Note: the PDK is modified. The flow below ran on IHP SG13G2 with a modified .lib file, in which the cells' delays, pin capacitances and power were randomly rescaled. The results are therefore not those of the original IHP SG13G2. The other PDK files (.lef, .gds, wire RC) are unchanged.

$ cat config.mk
export PLATFORM = ihp-sg13g2
export DESIGN_NAME = sine_sum_dac_spi
export DESIGN_NICKNAME = d
export VERILOG_FILES = /design/src/rtl/sine_sum_dac_spi.sv
export SDC_FILE = /design/constraint.sdc
export NUM_CORES = 1
export LEC_CHECK = 0
export BUFFER_PORTS_ARGS = -buffer_cell sg13g2_buf_1
export CORE_MARGIN = 24
export CORE_UTILIZATION = 38
export CTS_BUF_LIST = sg13g2_buf_16
export DETAILED_ROUTE_END_ITERATION = 6
export GPL_ROUTABILITY_DRIVEN = 0
export LIB_FILES = /design/modified/sg13g2_stdcell_typ_1p20V_25C.lib
export SYNTH_ARGS = -nofsm -noshare
export SYNTH_HDL_FRONTEND = slang
export SYNTH_SLANG_ARGS = --single-unit
$ cat constraint.sdc
create_clock -name clk -period 1.82 [get_ports clk]
set_input_delay 0.182 -clock clk [delete_from_list [all_inputs] [get_ports clk]]
set_output_delay 0.182 -clock clk [all_outputs]
set_load 0.1 [all_outputs]
$ cat src/rtl/sine_sum_dac_spi.sv
// Scales a 13-bit sine sum to 12 bits and sends it to a 12-bit SPI DAC as a
// 16-bit {command, code} frame, counting samples offered while the link is busy.
`timescale 1ns/1ps
module sine_sum_dac_spi #(
  parameter int unsigned CLK_DIV = 2,
  parameter int unsigned CS_GAP  = 2,
  parameter logic [3:0]  DAC_CMD = 4'b0011
) (
  input  logic        clk,
  input  logic        rst,
  input  logic [12:0] sample_in,
  input  logic        sample_valid,
  output logic        sample_ready,
  output logic        dac_cs_n,
  output logic        dac_sclk,
  output logic        dac_sdi,
  output logic        busy,
  output logic [7:0]  skip_cnt
);

  localparam int unsigned DivW = (CLK_DIV > 1) ? $clog2(CLK_DIV) : 1;
  localparam int unsigned GapW = (CS_GAP > 1) ? $clog2(CS_GAP) : 1;
  localparam logic [DivW-1:0] DivLast = DivW'(CLK_DIV - 1);
  localparam logic [GapW-1:0] GapLast = GapW'(CS_GAP - 1);

  typedef enum logic [1:0] {StIdle, StShift, StGap} state_e;

  state_e            r_state, w_state_d;
  logic [15:0]       r_shift, w_shift_d;
  logic [DivW-1:0]   r_div, w_div_d;
  logic [3:0]        r_bit, w_bit_d;
  logic [GapW-1:0]   r_gap, w_gap_d;
  logic              r_cs_n, w_cs_n_d;
  logic              r_sclk, w_sclk_d;
  logic              r_sdi, w_sdi_d;
  logic              r_ready, w_ready_d;
  logic              r_busy;
  logic [7:0]        r_skip, w_skip_d;

  always_ff @(posedge clk or negedge rst) begin
    if (!rst) begin
      r_state <= StIdle;
      r_shift <= '0;
      r_div   <= '0;
      r_bit   <= '0;
      r_gap   <= '0;
      r_cs_n  <= 1'b1;
      r_sclk  <= 1'b0;
      r_sdi   <= 1'b0;
      r_ready <= 1'b1;
      r_busy  <= 1'b0;
      r_skip  <= '0;
    end else begin
      r_state <= w_state_d;
      r_shift <= w_shift_d;
      r_div   <= w_div_d;
      r_bit   <= w_bit_d;
      r_gap   <= w_gap_d;
      r_cs_n  <= w_cs_n_d;
      r_sclk  <= w_sclk_d;
      r_sdi   <= w_sdi_d;
      r_ready <= w_ready_d;
      r_busy  <= ~w_ready_d;
      r_skip  <= w_skip_d;
    end
  end

  always_comb begin
    w_state_d = r_state;
    w_shift_d = r_shift;
    w_div_d   = r_div;
    w_bit_d   = r_bit;
    w_gap_d   = r_gap;
    w_cs_n_d  = r_cs_n;
    w_sclk_d  = r_sclk;
    w_sdi_d   = r_sdi;
    w_ready_d = r_ready;
    w_skip_d  = r_skip;

    if (sample_valid && !r_ready && (r_skip != 8'hFF)) begin
      w_skip_d = r_skip + 8'd1;
    end

    unique case (r_state)
      StIdle: begin
        if (sample_valid) begin
          w_shift_d = {DAC_CMD, sample_in[12:1]};
          w_sdi_d   = DAC_CMD[3];
          w_cs_n_d  = 1'b0;
          w_sclk_d  = 1'b0;
          w_div_d   = '0;
          w_bit_d   = '0;
          w_ready_d = 1'b0;
          w_state_d = StShift;
        end
      end
      StShift: begin
        if (r_div == DivLast) begin
          w_div_d  = '0;
          w_sclk_d = ~r_sclk;
          // End of a high half-period: advance to the next bit or close the frame.
          if (r_sclk) begin
            if (r_bit == 4'd15) begin
              w_state_d = StGap;
              w_cs_n_d  = 1'b1;
              w_sclk_d  = 1'b0;
              w_sdi_d   = 1'b0;
              w_gap_d   = '0;
            end else begin
              w_bit_d   = r_bit + 4'd1;
              w_shift_d = {r_shift[14:0], 1'b0};
              w_sdi_d   = r_shift[14];
            end
          end
        end else begin
          w_div_d = r_div + DivW'(1);
        end
      end
      StGap: begin
        if (r_gap == GapLast) begin
          w_state_d = StIdle;
          w_ready_d = 1'b1;
        end else begin
          w_gap_d = r_gap + GapW'(1);
        end
      end
      default: begin
        w_state_d = StIdle;
        w_cs_n_d  = 1'b1;
        w_sclk_d  = 1'b0;
        w_sdi_d   = 1'b0;
        w_ready_d = 1'b1;
      end
    endcase
  end

  assign sample_ready = r_ready;
  assign busy         = r_busy;
  assign dac_cs_n     = r_cs_n;
  assign dac_sclk     = r_sclk;
  assign dac_sdi      = r_sdi;
  assign skip_cnt     = r_skip;

endmodule
$ cat ihp-sg13g2_excerpts/config.mk
# From ihp-sg13g2/config.mk (excerpt)
# The design's config.mk overrides what is set with ?=.
export DONT_USE_CELLS += \
sg13g2_lgcp_1 \
sg13g2_sighold \
sg13g2_slgcp_1 \
sg13g2_dfrbp_2
export IO_PLACER_V ?= Metal2
export IO_PLACER_H ?= Metal3
export CORE_MARGIN ?= 17.5
export PLACE_DENSITY ?= 0.65
export MIN_ROUTING_LAYER    ?= Metal2
export MAX_ROUTING_LAYER    ?= Metal5
$ cat ihp-sg13g2_excerpts/tech.lef
# From ihp-sg13g2/lef/sg13g2_tech.lef (excerpt)
LAYER Metal1
  TYPE ROUTING ;
  DIRECTION HORIZONTAL ;
  PITCH 0.42 ;
  WIDTH 0.16 ;
END Metal1
LAYER Metal2
  TYPE ROUTING ;
  DIRECTION VERTICAL ;
  PITCH 0.48 ;
  WIDTH 0.20 ;
END Metal2
LAYER Metal3
  TYPE ROUTING ;
  DIRECTION HORIZONTAL ;
  PITCH 0.42 ;
  WIDTH 0.20 ;
END Metal3
LAYER Metal4
  TYPE ROUTING ;
  DIRECTION VERTICAL ;
  PITCH 0.48 ;
  WIDTH 0.20 ;
END Metal4
LAYER Metal5
  TYPE ROUTING ;
  DIRECTION HORIZONTAL ;
  PITCH 0.42 ;
  WIDTH 0.20 ;
END Metal5
# From ihp-sg13g2/lef/sg13g2_stdcell.lef (excerpt)
SITE CoreSite
  CLASS CORE ;
  SIZE 0.48 BY 3.78 ;
END CoreSite
$ cat ihp-sg13g2_excerpts/setRC.tcl
# From ihp-sg13g2/setRC.tcl (excerpt)
# Resistance in kohm and capacitance in pF, per um of wire. Final timing uses extracted values instead.
set_layer_rc -layer Metal2 -resistance 2.53519E-03 -capacitance 1.69121E-04
set_layer_rc -layer Metal3 -resistance 1.54329E-03 -capacitance 1.82832E-04
set_layer_rc -layer Metal4 -resistance 6.31424E-04 -capacitance 1.66454E-04
set_layer_rc -layer Metal5 -resistance 6.84051E-04 -capacitance 8.57431E-05
set_wire_rc -signal -resistance 2.07259E-03 -capacitance 1.73072E-04
set_wire_rc -clock -resistance 2.48603E-03 -capacitance 1.44812E-04
$ cat ihp-sg13g2_excerpts/modified/cells.lib
/* Modified .lib (not the original IHP SG13G2 values) */
/* An excerpt, not the whole library; the values are the modified ones that the flow read. It holds,
   for a selection of cell families, the type with the most total area after synthesis (run 1). Some
   cells of the worst setup path after layout (run 1) are included. Some of that path's arcs have
   their delay table, with only the index points near the path's slews and loads. Where several
   tables fit an arc's edges, the slowest sets its delay; tables that set no delay on this path are
   left out. The other tables are samples, cut to their first index points. Everything else is left
   out. */
/* /design/modified/sg13g2_stdcell_typ_1p20V_25C.lib (modified) */
library (sg13g2_stdcell_typ_1p20V_25C) {
  delay_model : table_lookup;
  capacitive_load_unit (1,pf);
  leakage_power_unit : "1pW";
  time_unit : "1ns";
  voltage_unit : "1V";
  input_threshold_pct_fall : 50;
  input_threshold_pct_rise : 50;
  nom_voltage : 1.2;
  output_threshold_pct_fall : 50;
  output_threshold_pct_rise : 50;
  slew_lower_threshold_pct_fall : 20;
  slew_lower_threshold_pct_rise : 20;
  slew_upper_threshold_pct_fall : 80;
  slew_upper_threshold_pct_rise : 80;
  power_lut_template (POWER_7x7ds1) {
    variable_1 : input_transition_time;
    variable_2 : total_output_net_capacitance;
  }
  lu_table_template (TIMING_DELAY_7x7ds1) {
    variable_1 : input_net_transition;
    variable_2 : total_output_net_capacitance;
  }
  power_lut_template (passive_POWER_7x1ds1) {
    variable_1 : input_transition_time;
  }
  cell (sg13g2_a21oi_1) {
    area : 9.072;
    cell_leakage_power : 176.295;
    pin (Y) {
      direction : "output";
      function : "!((A1*A2)+B1)";
      max_capacitance : 0.3;
      timing () {
        related_pin : "A1";
        timing_sense : negative_unate;
        timing_type : combinational;
        cell_rise (TIMING_DELAY_7x7ds1) {
          index_1 ("0.0186, 0.0966");
          index_2 ("0.001, 0.0234");
          values ( \
            "0.0342444, 0.130453", \
            "0.0530329, 0.154148" \
          );
        }
      }
    }
    pin (A1) {
      direction : "input";
      capacitance : 0.00247141;
    }
    pin (A2) {
      direction : "input";
      capacitance : 0.00250058;
    }
    pin (B1) {
      direction : "input";
      capacitance : 0.0023602;
    }
  }
  cell (sg13g2_and2_1) {
    area : 9.072;
    cell_leakage_power : 306.87;
    pin (X) {
      direction : "output";
      function : "(A*B)";
      max_capacitance : 0.3;
    }
    pin (A) {
      direction : "input";
      capacitance : 0.00216118;
    }
    pin (B) {
      direction : "input";
      capacitance : 0.0021557;
    }
  }
  cell (sg13g2_and2_2) {
    area : 10.8864;
    pin (X) {
      direction : "output";
      function : "(A*B)";
      max_capacitance : 0.6;
      timing () {
        related_pin : "A";
        timing_sense : positive_unate;
        timing_type : combinational;
        cell_fall (TIMING_DELAY_7x7ds1) {
          index_1 ("0.0966, 0.174");
          index_2 ("0.001, 0.0468, 0.078");
          values ( \
            "0.0776678, 0.124562, 0.15015", \
            "0.0965138, 0.144879, 0.170421" \
          );
        }
      }
    }
    pin (A) {
      direction : "input";
      capacitance : 0.00215784;
    }
    pin (B) {
      direction : "input";
      capacitance : 0.00217024;
    }
  }
  cell (sg13g2_buf_1) {
    area : 7.2576;
    pin (X) {
      direction : "output";
      function : "A";
      max_capacitance : 0.3;
      timing () {
        related_pin : "A";
        timing_sense : positive_unate;
        timing_type : combinational;
        cell_fall (TIMING_DELAY_7x7ds1) {
          index_1 ("0.0186, 0.0966, 0.174");
          index_2 ("0.0234, 0.039, 0.0648");
          values ( \
            "0.0863128, 0.114219, 0.160134", \
            "0.113709, 0.141668, 0.18762", \
            "0.130771, 0.158818, 0.204892" \
          );
        }
      }
    }
    pin (A) {
      direction : "input";
      capacitance : 0.00208232;
    }
  }
  cell (sg13g2_buf_8) {
    area : 23.5872;
    cell_leakage_power : 1059.82;
    pin (X) {
      direction : "output";
      function : "A";
      max_capacitance : 2.4;
    }
    pin (A) {
      direction : "input";
      capacitance : 0.00788052;
    }
  }
  cell (sg13g2_dfrbpq_1) {
    area : 48.9888;
    cell_leakage_power : 852.562;
    pin (Q) {
      direction : "output";
      function : "IQ";
      max_capacitance : 0.3;
      timing () {
        related_pin : "CLK";
        timing_sense : non_unate;
        timing_type : rising_edge;
        cell_rise (TIMING_DELAY_7x7ds1) {
          index_1 ("0.0186, 0.0966");
          index_2 ("0.0234, 0.039");
          values ( \
            "0.157305, 0.188059", \
            "0.184388, 0.215225" \
          );
        }
      }
    }
    pin (CLK) {
      direction : "input";
      capacitance : 0.00296356;
      internal_power () {
        rise_power (passive_POWER_7x1ds1) {
          index_1 ("0.0186, 0.0966");
          values ( \
            "0.013919, 0.0134322" \
          );
        }
      }
    }
    pin (D) {
      direction : "input";
      capacitance : 0.00151899;
    }
    pin (RESET_B) {
      direction : "input";
      capacitance : 0.00544273;
    }
    ff (IQ,IQN) {
      clear : "RESET_B'";
      clocked_on : "CLK";
      next_state : "D";
    }
  }
  cell (sg13g2_inv_1) {
    area : 5.4432;
    cell_leakage_power : 161.918;
    pin (Y) {
      direction : "output";
      function : "!(A)";
      max_capacitance : 0.3;
      timing () {
        related_pin : "A";
        timing_sense : negative_unate;
        timing_type : combinational;
        cell_rise (TIMING_DELAY_7x7ds1) {
          index_1 ("0.0186, 0.0966");
          index_2 ("0.001, 0.0234, 0.039");
          values ( \
            "0.0226212, 0.0933866, 0.140951", \
            "0.0438167, 0.140117, 0.189576" \
          );
        }
      }
    }
    pin (A) {
      direction : "input";
      capacitance : 0.00217926;
    }
  }
  cell (sg13g2_mux2_1) {
    area : 18.144;
    cell_leakage_power : 709.456;
    pin (X) {
      direction : "output";
      function : "(!S*A0)+(S*A1)";
      max_capacitance : 0.3;
      internal_power () {
        related_pin : "S";
        rise_power (POWER_7x7ds1) {
          index_1 ("0.0186, 0.0966");
          index_2 ("0.001, 0.0234, 0.039");
          values ( \
            "0.008986, 0.0093628, 0.00939002", \
            "0.00889558, 0.00925326, 0.00931108" \
          );
        }
      }
    }
    pin (A0) {
      direction : "input";
      capacitance : 0.00278055;
    }
    pin (A1) {
      direction : "input";
      capacitance : 0.00288461;
    }
    pin (S) {
      direction : "input";
      capacitance : 0.00505031;
    }
  }
  cell (sg13g2_mux2_2) {
    area : 19.9584;
    pin (X) {
      direction : "output";
      function : "(!S*A0)+(S*A1)";
      max_capacitance : 0.6;
      timing () {
        related_pin : "S";
        timing_sense : positive_unate;
        timing_type : combinational;
        when : "(!A0 * A1)";
        cell_fall (TIMING_DELAY_7x7ds1) {
          index_1 ("0.0186, 0.0966, 0.174");
          index_2 ("0.001, 0.0468");
          values ( \
            "0.117717, 0.189369", \
            "0.14631, 0.217957", \
            "0.168334, 0.240938" \
          );
        }
      }
    }
    pin (A0) {
      direction : "input";
      capacitance : 0.00277208;
    }
    pin (A1) {
      direction : "input";
      capacitance : 0.00287527;
    }
    pin (S) {
      direction : "input";
      capacitance : 0.00504218;
    }
  }
  cell (sg13g2_nand2_1) {
    area : 7.2576;
    cell_leakage_power : 165.741;
    pin (Y) {
      direction : "output";
      function : "!(A*B)";
      max_capacitance : 0.3;
    }
    pin (A) {
      direction : "input";
      capacitance : 0.00219331;
    }
    pin (B) {
      direction : "input";
      capacitance : 0.00226337;
    }
  }
  cell (sg13g2_nand3_1) {
    area : 9.072;
    pin (Y) {
      direction : "output";
      function : "!(A*B*C)";
      max_capacitance : 0.3;
      timing () {
        related_pin : "C";
        timing_sense : negative_unate;
        timing_type : combinational;
        cell_fall (TIMING_DELAY_7x7ds1) {
          index_1 ("0.0186, 0.0966");
          index_2 ("0.001, 0.0234");
          values ( \
            "0.0468639, 0.157861", \
            "0.0679722, 0.183486" \
          );
        }
      }
    }
    pin (A) {
      direction : "input";
      capacitance : 0.00218863;
    }
    pin (B) {
      direction : "input";
      capacitance : 0.00228721;
    }
    pin (C) {
      direction : "input";
      capacitance : 0.00226417;
    }
  }
  cell (sg13g2_nor2_1) {
    area : 7.2576;
    cell_leakage_power : 166.676;
    pin (Y) {
      direction : "output";
      function : "!(A+B)";
      max_capacitance : 0.3;
    }
    pin (A) {
      direction : "input";
      capacitance : 0.00304068;
    }
    pin (B) {
      direction : "input";
      capacitance : 0.00291906;
    }
  }
  cell (sg13g2_nor2b_2) {
    area : 12.7008;
    pin (Y) {
      direction : "output";
      function : "!(A+!B_N)";
      max_capacitance : 0.6;
      timing () {
        related_pin : "B_N";
        timing_sense : positive_unate;
        timing_type : combinational;
        cell_rise (TIMING_DELAY_7x7ds1) {
          index_1 ("0.0186, 0.0966, 0.174");
          index_2 ("0.001, 0.0468, 0.078");
          values ( \
            "0.0871986, 0.23752, 0.337196", \
            "0.129408, 0.279861, 0.379853", \
            "0.157431, 0.308764, 0.408718" \
          );
        }
      }
    }
    pin (A) {
      direction : "input";
      capacitance : 0.00567165;
    }
    pin (B_N) {
      direction : "input";
      capacitance : 0.00268047;
    }
  }
  cell (sg13g2_o21ai_1) {
    area : 9.072;
    cell_leakage_power : 310.268;
    pin (Y) {
      direction : "output";
      function : "!((A1+A2)*B1)";
      max_capacitance : 0.3;
      timing () {
        related_pin : "A1";
        timing_sense : negative_unate;
        timing_type : combinational;
        cell_rise (TIMING_DELAY_7x7ds1) {
          index_1 ("0.0186, 0.0966");
          index_2 ("0.001, 0.0234");
          values ( \
            "0.0601573, 0.201264", \
            "0.0858135, 0.230429" \
          );
        }
      }
      internal_power () {
        related_pin : "B1";
        rise_power (POWER_7x7ds1) {
          index_1 ("0.0186, 0.0966, 0.174");
          index_2 ("0.001, 0.0234");
          values ( \
            "0.00126008, 0.0016422", \
            "0.00114597, 0.00146658", \
            "0.00125629, 0.00135895" \
          );
        }
      }
    }
    pin (A1) {
      direction : "input";
      capacitance : 0.00286582;
    }
    pin (A2) {
      direction : "input";
      capacitance : 0.00283951;
    }
    pin (B1) {
      direction : "input";
      capacitance : 0.00272819;
    }
  }
  cell (sg13g2_or3_1) {
    area : 12.7008;
    cell_leakage_power : 308.465;
    pin (X) {
      direction : "output";
      function : "(A+B+C)";
      max_capacitance : 0.3;
      timing () {
        related_pin : "A";
        timing_sense : positive_unate;
        timing_type : combinational;
        cell_rise (TIMING_DELAY_7x7ds1) {
          index_1 ("0.0186, 0.0966");
          index_2 ("0.001, 0.0234");
          values ( \
            "0.0471262, 0.0965038", \
            "0.0769727, 0.126638" \
          );
        }
      }
    }
    pin (A) {
      direction : "input";
      capacitance : 0.00225698;
    }
    pin (B) {
      direction : "input";
      capacitance : 0.00219904;
    }
    pin (C) {
      direction : "input";
      capacitance : 0.00209068;
    }
  }
  cell (sg13g2_xnor2_1) {
    area : 14.5152;
    cell_leakage_power : 395.377;
    pin (Y) {
      direction : "output";
      function : "!(A^B)";
      max_capacitance : 0.3;
      timing () {
        related_pin : "A";
        timing_sense : non_unate;
        timing_type : combinational;
        cell_rise (TIMING_DELAY_7x7ds1) {
          index_1 ("0.0186, 0.0966");
          index_2 ("0.001, 0.0234, 0.039");
          values ( \
            "0.0636434, 0.218106, 0.323326", \
            "0.0958672, 0.255742, 0.361388" \
          );
        }
      }
    }
    pin (A) {
      direction : "input";
      capacitance : 0.00612775;
    }
    pin (B) {
      direction : "input";
      capacitance : 0.00554626;
    }
  }
}
(results with the modified .lib)
==> The excerpt's cells in the synthesized netlist (run 1) <==
{ "synth_cells_by_type": {"columns": ["cell_type", "n", "area_um2"], "rows": [
  ["dfrbpq_1", 36, 1763.6],
  ["mux2_1", 24, 435.5],
  ["o21ai_1", 13, 117.9],
  ["nor2_1", 16, 116.1],
  ["a21oi_1", 10, 90.7],
  ["nand2_1", 9, 65.3],
  ["nand3_1", 7, 63.5],
  ["inv_1", 9, 49.0],
  ["buf_8", 2, 47.2],
  ["and2_1", 4, 36.3],
  ["mux2_2", 1, 20.0],
  ["xnor2_1", 1, 14.5],
  ["nor2b_2", 1, 12.7],
  ["or3_1", 1, 12.7],
  ["and2_2", 1, 10.9],
  ["other types (12)", 21, 232.2],
  ["all cells", 156, 3088.1]
]} }

==> Worst setup path after layout (run 1), arc by arc <==
With extracted wires. A load is pins plus wire; the timer also models wire resistance, so a delay can differ from the table's value at that load.
{ "layout_launch": {"path_type": "register to register", "launch_clk_at_ns": 0.1193} }
{ "layout_path_arcs": {"columns": ["cell_type", "pins", "edge_in_out", "wire_delay_in_ns", "input_transition_ns", "load_pF", "arc_delay_ns", "t_out_ns"], "rows": [
  ["dfrbpq_1", "CLK to Q", "rise to rise", 0.0000, 0.0163, 0.0330, 0.1751, 0.2944],
  ["nor2b_2", "B_N to Y", "rise to rise", 0.0006, 0.0989, 0.0138, 0.1724, 0.4674],
  ["nand3_1", "C to Y", "rise to fall", 0.0001, 0.0915, 0.0170, 0.1488, 0.6163],
  ["and2_2", "A to X", "fall to fall", 0.0001, 0.1311, 0.0295, 0.1154, 0.7318],
  ["buf_1", "A to X", "fall to fall", 0.0001, 0.0441, 0.0479, 0.1388, 0.8708],
  ["mux2_2", "S to X", "fall to fall", 0.0002, 0.1222, 0.0047, 0.1594, 1.0304]
]} }
{ "layout_path_end": {"arrival_ns": 1.0304, "required_ns": 1.8541, "setup_slack_ns": 0.8236} }

(results with the modified .lib)
==> impl_metrics.py, run 1 <==
metrics = {
    "logic_synthesis": {
        "yosysSeqAreaShare_pct": 57.1,
        "synth_nets": 172,
        "ys_ff_latch": 36,
        "yosysWarnings": 1,
        "synth_area_sq_um": 3090,
        "syn_avg_cell_area_sq_um": 19.8,
        "synth_ff_type": "dfrbpq_1",
        "synth_cells": 156,
        "synth.distinct_cells": 27,
    },
    "worst_setup_path": {
        "path_cells": "nor2b_2 > nand3_1 > and2_2 > buf_1 > mux2_2",
        "cp_num_buf_inv": 1,
        "worstPathMaxFanout": 8,
        "cp.required_ns": 1.85,
        "cp_top_family": "simple AND/OR/NAND/NOR gates",
        "cp.arrival_ns": 1.03,
        "cp_slowest_cell": "dfrbpq_1",
        "start_kind": "register",
        "slowest_delay_ns": 0.18,
        "end_kind": "register",
        "crit_type": "reg -> reg",
    },
    "routing": {
        "wire_per_inst_microns": 23.8,
        "via_per_inst": 5.75,
        "routed-via-count": 1155,
        "firstDrtPassIters": 4,
        "wirelength_mm": 4.78,
        "remaining_drc_errors": 0,
        "ant_nets": 0,
        "drt_iter0_drc": 102,
    },
    "place": {
        "hpwl_mm": 3.66,
        "numPortBuffers": 27,
        "dp_cells": 188,
        "dp_slack_ns": 0.830,
        "placed_cell_area_sq_um": 3270,
    },
    "floorplan": {
        "die_w_microns": 138,
        "dieArea_sq_um": 19100,
        "rows": 23,
        "chipHeight_microns": 138,
        "initial_core_util_pct": 39.6,
        "num_tap_cells": 0,
        "coreArea_sq_um": 7800,
        "io_pins": 29,
    },
    "power_and_ir_drop": {
        "p_per_area_nw_per_um2": 1090,
        "power.leakage_nw": 593,
        "power_mw": 4.02,
        "vdd.ir_drop.worst_mv": 6.56,
    },
    "sta": {
        "report.final.slew_viol_count": 0,
        "hold_ws_ns": 0.207,
        "max_freq_ghz": 1.00,
        "final.min_clock_period_ns": 0.996,
        "clock_skew_ns": 0.00126,
        "fin_setup_tns_ns": 0,
        "timing_hold_violations_final": 0,
        "max_slew_margin_pct": 86.2,
        "setup_viol": 0,
        "fin_ws_ns": 0.824,
        "period_share_pct": 54.7,
        "drv_fanout": 0,
        "worst_pin_slew_ns": 0.346,
        "rsz0062_at_grt": "false",
    },
    "final_layout": {
        "drive_above_1_share_pct": 5.97,
        "utilization_pct": 47.4,
        "regArea_sq_um": 1760,
        "fill_cells": 459,
        "fin_cells": 201,
        "diodes": 0,
        "layout.nets": 215,
        "stdcell_area_sq_um": 3700,
        "multi_input_area_sq_um": 1190,
        "area_delta_synth_final_pct": 19.9,
    },
    "clocking": {
        "clk_pin_slew_ns": 0.02,
        "cts.sinks": 36,
        "post_cts_resized": 0,
        "cts_buffers": 9,
        "cts_tree": "done",
        "clockBufferDepth": 2,
        "root_buffer": "buf_16",
        "insertion_delay_ns": 0.12,
        "cts-htree-levels": 3,
        "hold_buffers": 0,
        "postCtsSetupRepairBufs": 0,
    },
    "global_route": {
        "grt_usage_pct": 3.81,
        "antenna_found_initial": 0,
        "grt_max_degree": 9,
        "overflow": 0,
        "grt_pass1_wl_mm": 8.04,
        "grt_pass1_vias": 1302,
    },
    "hold_path": {
        "min_path_type": "reg -> reg",
    },
    "run": {
        "cap_viol_max_count": 0,
    },
    "outcome": {
        "status": "finished clean",
    },
}
## logic make-up (layout without fill, tap and decap cells)
logic type | Yosys count | in the layout | synth area share (%)
AOI/OAI and AO/OA | 25 | 25 | 7.52
xor gates and xnor gates | 2 | 2 | 0.940
buffers and inverters | 14 | 59 | 4.35
DFF | 36 | 36 | 57.1
muxes | 25 | 25 | 14.7
and+or+nand+nor | 54 | 54 | 15.3
## Yosys cell counts (2+ instances only)
library cell	n	share of area [%]
nand4_1	5	1.8
nand3_1	7	2.1
inv_1	9	1.6
nor3_1	2	0.59
nand2b_1	4	1.2
buf_4	2	0.94
a21oi_1	10	2.9
nor2_1	16	3.8
dfrbpq_1	36	57
nand2_1	9	2.1
o21ai_1	13	3.8
and2_1	4	1.2
mux2_1	24	14
buf_8	2	1.5
## cells in the final DEF, fill, tap and decap left out, drive strengths merged
cell type,synthesis,final
buf,5,46
dfrbpq,36,36
mux2,25,25
nor2,16,16
inv,9,13
o21ai,13,13
a21oi,10,10
nand2,9,9
nand3,7,7
nand4,5,5
and2,5,5
nand2b,4,4
nor3,2,2
nor2b,2,2
and4,1,1
or3,1,1
and3,1,1
a22oi,1,1
xnor2,1,1
a21o,1,1
nor4,1,1
xor2,1,1
## layout make-up
cell class | instances | share of cell area (%)
sequential | 36 | 47.6
multi-input combinational | 106 | 32.2
clock buffer | 9 | 11.0
timing repair buffer | 37 | 7.25
inverter | 9 | 1.32
clock inverter | 4 | 0.588
## worst reg2reg max path, delay by kind of cell, from the launching register on
family | cells | stage delay, ns
muxes | 1 | 0.16
DFF | 1 | 0.18
buffers and inverters | 1 | 0.14
and+or+nand+nor | 3 | 0.44
## worst paths after layout
| path | from | end | slack [ns] | depth (start not counted) |
|---|---|---|---|---|
| max in group asynchronous | rst | skip_cnt[3] | 1.22 | 3 |
| worst min-delay path | skip_cnt[7] | skip_cnt[7] | 0.21 | 1 |
| min in group asynchronous | rst | r_shift[0] | 0.37 | 2 |
| worst max-delay path | r_state[0] | r_shift[1] | 0.82 | 5 |
| worst max register to register | r_state[0] | r_shift[1] | 0.82 | 5 |
| worst min register to register | skip_cnt[7] | skip_cnt[7] | 0.21 | 1 |
## state kept, by name, indices dropped and copies added (netlist names)
signal / cells
r_div: 1
busy: 1
dac_sclk: 1
sample_ready: 1
skip_cnt: 8
r_state: 2
dac_sdi: 1
r_gap: 1
r_bit: 4
r_shift: 15
dac_cs_n: 1
## power by group
part / switching (mW) / total (mW) / internal [mW]
logic: 0.678 / 1.06 / 0.386
clock network: 0.255 / 0.910 / 0.654
registers: 0.142 / 2.05 / 1.91
## layer usage
metal	part of all wire, %	wire, microns	vias to the layer above	track usage (%)
Metal2	55	2620	490	9.15
Metal5	0	0	-	0
Metal3	45	2150	7	6.39
Metal4	0.25	12	0	0
Metal1	-	-	658	-
Note: power is estimated with default switching activity, not from simulation.
==> run 2, diff against run 1 <==
Clock period 1.82 ns to 0.8 ns, I/O delays scaled along.
(results with the modified .lib)
==> impl_metrics.py, run 2 (synthesis results as in run 1) <==
metrics = {
    "outcome": {
        "status": "finished clean",
    },
    "routing": {
        "firstDrtPassIters": 4,
        "remaining_drc_errors": 0,
        "wl_metal4_microns": 26,
        "metal3_length_mm": 2.34,
        "metal2Wirelength_mm": 2.44,
        "via_per_inst": 5.64,
        "routed-via-count": 1212,
        "ant_nets": 0,
        "highest_layer": "Metal4",
        "wire_per_inst_microns": 22.3,
        "drt_iter0_drc": 39,
        "wirelength_mm": 4.81,
    },
    "floorplan": {
        "initial_core_util_pct": 39.6,
        "die_w_microns": 138,
        "chipHeight_microns": 138,
        "coreArea_sq_um": 7800,
        "io_pins": 29,
        "num_tap_cells": 0,
        "dieArea_sq_um": 19100,
        "rows": 23,
    },
    "power_and_ir_drop": {
        "p_per_area_nw_per_um2": 2410,
        "power.leakage_nw": 573,
        "vdd.ir_drop.worst_mv": 14.6,
    },
    "worst_setup_path": {
        "reg2reg_depth": 5,
        "cp.arrival_ns": 0.77,
        "reg2reg_setup_slack_ns": 0.07,
        "timing.rr.start": "r_state[1]",
        "worstPathMaxFanout": 7,
        "start_kind": "register",
        "cp.required_ns": 0.84,
        "r2r-end": "r_shift[2]",
        "crit_type": "reg -> reg",
        "end_kind": "register",
    },
    "place": {
        "hpwl_mm": 3.71,
        "numPortBuffers": 27,
        "placed_cell_area_sq_um": 3440,
    },
    "hold_path": {
        "holdPathStages": 3,
        "min-delay-start": "sample_in[1]",
        "worstHoldEndpoint": "r_shift[0]",
        "min_path_type": "in -> reg",
    },
    "global_route": {
        "antenna_found_initial": 0,
        "grt_usage_pct": 3.64,
        "grt_max_degree": 9,
        "overflow": 0,
        "grt_pass1_wl_mm": 7.49,
        "grt_pass1_vias": 1249,
    },
    "final_layout": {
        "layout.nets": 229,
        "diodes": 0,
        "largest_reg_flops": 15,
        "final_common_cell": "buf_1",
        "utilization_pct": 49.8,
        "top_register": "r_shift",
        "area_delta_synth_final_pct": 26.0,
        "drive_above_1_share_pct": 17.2,
        "stdcell_area_sq_um": 3890,
        "final_cell_mix": "buf_1 (33), dfrbpq_1 (32), mux2_1 (24)",
    },
    "sta": {
        "report.final.slew_viol_count": 0,
        "drv_fanout": 0,
        "period_share_pct": 91.6,
        "worst_pin_slew_ns": 0.194,
        "rsz0062_at_grt": "false",
        "final.min_clock_period_ns": 0.733,
        "clock_skew_ns": 0.00241,
        "setup_viol": 0,
        "hold_ws_ns": 0.103,
        "timing_hold_violations_final": 0,
        "max_slew_margin_pct": 92.3,
        "max_freq_ghz": 1.36,
    },
    "clocking": {
        "cts_tree": "done",
        "cts-htree-levels": 3,
        "cts.sinks": 36,
        "postCtsSetupRepairBufs": 0,
        "post_cts_resized": 0,
        "cts_buffers": 9,
        "root_buffer": "buf_16",
        "hold_buffers": 0,
        "clk_pin_slew_ns": 0.02,
        "clockBufferDepth": 2,
        "insertion_delay_ns": 0.12,
    },
    "run": {
        "cap_viol_max_count": 0,
    },
}
==> run 2: worst max-delay path by stage <==
stage                            start           to  slack, ns  depth (start not counted)
after CTS                   r_state[1]   r_shift[3]       0.04                          4
after floorplan            skip_cnt[3]  skip_cnt[6]      -0.04                          3
final                       r_state[1]   r_shift[2]       0.07                          5
after global routing        r_state[1]   r_shift[3]      0.002                          5
after global placement      r_state[1]   r_shift[2]       0.05                          4
after detailed placement  sample_valid  skip_cnt[6]       0.03                          5
==> run 2: worst max-delay path, cell delays in order, from the launching register on <==
cell and delay [ns]:
dfrbpq_1 0.16, nand2b_1 0.08, nand2b_1 0.06, and2_2 0.13
buf_8 0.08, mux2_1 0.14
==> run 2: cell type report <==
| cell class | instances | area [sq um] |
|---|---|---|
| multi-input combinational | 106 | 1200 |
| sequential | 36 | 1770 |
| fill | 441 | 3910 |
| inverter | 9 | 49.0 |
| clock buffer | 9 | 408 |
| timing repair buffer | 51 | 437 |
| clock inverter | 4 | 21.8 |
==> run 2: metal layers <==
layer   up-vias  track usage [%]
Metal1      688                -
Metal4        0                0
Metal2      516             8.48
Metal3        8             6.32
Metal5        -                0
==> run 2: power by group <==
group	switching [mW]	internal, mW
clock network	0.602	1.49
logic	1.58	1.03
registers	0.314	4.36
total	2.49	6.89
==> run 2: through the flow <==
stage	setup TNS (ns)	power [mW]	setup WS, ns	instances
detailed placement	0	7.32	0.0287	202
global route	0	9.75	0.00153	215
global placement	0	7.28	0.0502	202
CTS	0	9.44	0.0364	215
floorplan	-0.0429	6.79	-0.0429	156
finish	0	9.38	0.0670	215
==> run 3, diff against run 2 <==
Settings changed: ABC_AREA set to 1.
(results with the modified .lib)
==> impl_metrics.py, run 3 <==
metrics = {
    "routing": {
        "via_per_inst": 5.44,
        "wirelength_mm": 5.59,
        "wire_per_inst_microns": 20.2,
        "wl_metal4_microns": 163,
        "drt_iter0_drc": 55,
        "highest_layer": "Metal4",
        "metal2Wirelength_mm": 3.20,
        "remaining_drc_errors": 0,
        "routed-via-count": 1501,
        "metal3_length_mm": 2.22,
        "firstDrtPassIters": 4,
        "ant_nets": 0,
    },
    "sta": {
        "fin_ws_ns": 0.0468,
        "fin_setup_tns_ns": 0,
        "max_slew_margin_pct": 93.1,
        "rsz0062_at_grt": "true",
        "max_freq_ghz": 1.33,
        "clock_skew_ns": 0.00221,
        "period_share_pct": 94.1,
        "report.final.slew_viol_count": 0,
        "timing_hold_violations_final": 0,
        "setup_viol": 0,
        "final.min_clock_period_ns": 0.753,
        "drv_fanout": 0,
        "worst_pin_slew_ns": 0.174,
    },
    "worst_setup_path": {
        "start_kind": "register",
        "crit_type": "reg -> reg",
        "worstPathMaxFanout": 6,
        "end_kind": "register",
        "cp.required_ns": 0.83,
        "cp.arrival_ns": 0.78,
    },
    "floorplan": {
        "die_w_microns": 140,
        "dieArea_sq_um": 19600,
        "chipHeight_microns": 140,
        "num_tap_cells": 0,
        "io_pins": 29,
        "rows": 23,
        "coreArea_sq_um": 7970,
        "initial_core_util_pct": 40.5,
    },
    "logic_synthesis": {
        "synthSimpleGateAreaFrac_pct": 23.2,
        "synth_area_sq_um": 3230,
        "synth_common_cells": "nand2_1 (45), dfrbpq_1 (36), o21ai_1 (34), inv_1 (23), nand2b_1 (15)",
        "synth_nets": 219,
        "synthMuxAreaShare_pct": 0,
        "synth_comb_area_leader": "simple AND/OR/NAND/NOR gates",
        "synth_ff_type": "dfrbpq_1",
        "yosysSeqAreaShare_pct": 54.7,
        "syn_avg_cell_area_sq_um": 15.9,
        "synth-compound-area-share_pct": 11.9,
        "synth_top_area_cell": "dfrbpq_1",
        "netlist.area_leader.share_pct": 54.7,
        "synth_cells": 203,
        "synth.distinct_cells": 23,
        "netlist_top_cells_area": "dfrbpq_1 (55%), nand2_1 (10%), o21ai_1 (9.6%), nand2b_1 (4.2%), inv_1 (3.9%)",
        "synthXorXnorAreaFrac_pct": 1.35,
        "ys_ff_latch": 36,
        "yosysMostFrequentCell": "nand2_1",
        "yosysWarnings": 1,
    },
    "final_layout": {
        "final_cell_mix": "buf_1 (43), nand2_1 (42), o21ai_1 (34)",
        "drive_above_1_share_pct": 21.0,
        "final_common_cell": "buf_1",
        "fin_cells": 276,
        "utilization_pct": 51.5,
        "area_delta_synth_final_pct": 27.3,
        "diodes": 0,
        "largest_reg_flops": 15,
        "layout.nets": 287,
        "top_register": "r_shift",
    },
    "place": {
        "numPortBuffers": 27,
        "hpwl_mm": 4.15,
        "dp_cells": 247,
        "dp_slack_ns": -0.0162,
    },
    "global_route": {
        "grt_max_degree": 9,
        "overflow": 0,
        "grt_usage_pct": 4.09,
        "grt_pass1_vias": 1509,
        "antenna_found_initial": 0,
        "grt_pass1_wl_mm": 8.86,
    },
    "clocking": {
        "insertion_delay_ns": 0.12,
        "cts.sinks": 36,
        "cts_tree": "done",
        "cts-htree-levels": 3,
        "clk_pin_slew_ns": 0.02,
        "cts_buffers": 9,
        "clockBufferDepth": 2,
        "root_buffer": "buf_16",
    },
    "run": {
        "cap_viol_max_count": 0,
    },
    "outcome": {
        "status": "finished clean",
    },
    "power_and_ir_drop": {
        "vdd.ir_drop.worst_mv": 11.4,
        "power_mw": 9.01,
        "power.leakage_nw": 550,
        "p_per_area_nw_per_um2": 2190,
    },
    "hold_path": {
        "min_path_type": "in -> reg",
    },
}
[run 3: cell types whose count changed in the layout (fill, tap and decap cells not counted), moves of 5 or more]
cell / before / now
buf_1: 33 / 43
nor2_1: 14 / 3
inv_1: 13 / 26
inv_2: 0 / 5
mux2_1: 24 / 0
o21ai_1: 13 / 34
nand2_2: 0 / 8
nand3_1: 7 / 13
a21oi_1: 10 / 4
nand2b_1: 3 / 15
nand2_1: 9 / 42
[run 3: cells by family after synthesis]
kind of cell / Yosys count
XOR/XNOR: 3
flip-flops: 36
AO/OA/AOI/OAI: 41
AND/OR/NAND/NOR: 90
buffers and inverters: 33
[run 3: critical path, cell delays in order (launching register included)]
cell and delay, ns:
dfrbpq_2 0.14, inv_4 0.03, nand2_2 0.04, a21oi_2 0.03
nor3_2 0.13, nand2_2 0.10, buf_2 0.08, buf_8 0.06
o21ai_1 0.06
[run 3: area by class of cell]
cell class / count / area [sq um]
sequential: 36 / 1780
clock inverter: 7 / 38.1
inverter: 25 / 151
multi-input combinational: 134 / 1200
fill: 479 / 3860
timing repair buffer: 65 / 537
clock buffer: 9 / 408
[run 3: through the flow]
step,area [sq um],hold WS (ns)
floorplan,3240,0.149
global placement,3500,0.200
detailed placement,3500,0.204
CTS,3980,0.113
global route,4110,0.122
finish,4110,0.116
[run 3: power breakdown]
part           switching (mW)  internal [mW]
clock                   0.608           1.50
sequential              0.217           4.26
combinational            1.65          0.778
[run 3: repair_timing]
item / in CTS / in global routing
pin swaps: 2 / 5
resized for setup: 4 / 15
setup buffers: 3 / 10
hold buffers: 0 / 0
cloned: 0 / 0
setup endpoints to repair: 9 / 28
[run 3: layer usage]
layer / global-route usage [%] / vias to the layer above
Metal5: 0 / -
Metal4: 0 / 0
Metal3: 6.07 / 28
Metal2: 10.9 / 649
Metal1: - / 824
[run 3: path summary, 6_finish.rpt]
path,depth (start not counted),to,startpoint,slack (ns)
worst min-delay path,3,r_shift[0],sample_in[1],0.12
worst min register to register,2,dac_cs_n,dac_cs_n,0.20
max in group asynchronous,2,dac_sdi,rst,0.42
worst max-delay path,8,r_shift[13],r_state[1],0.05
min in group asynchronous,1,skip_cnt[1],rst,0.18
worst max register to register,8,r_shift[13],r_state[1],0.05
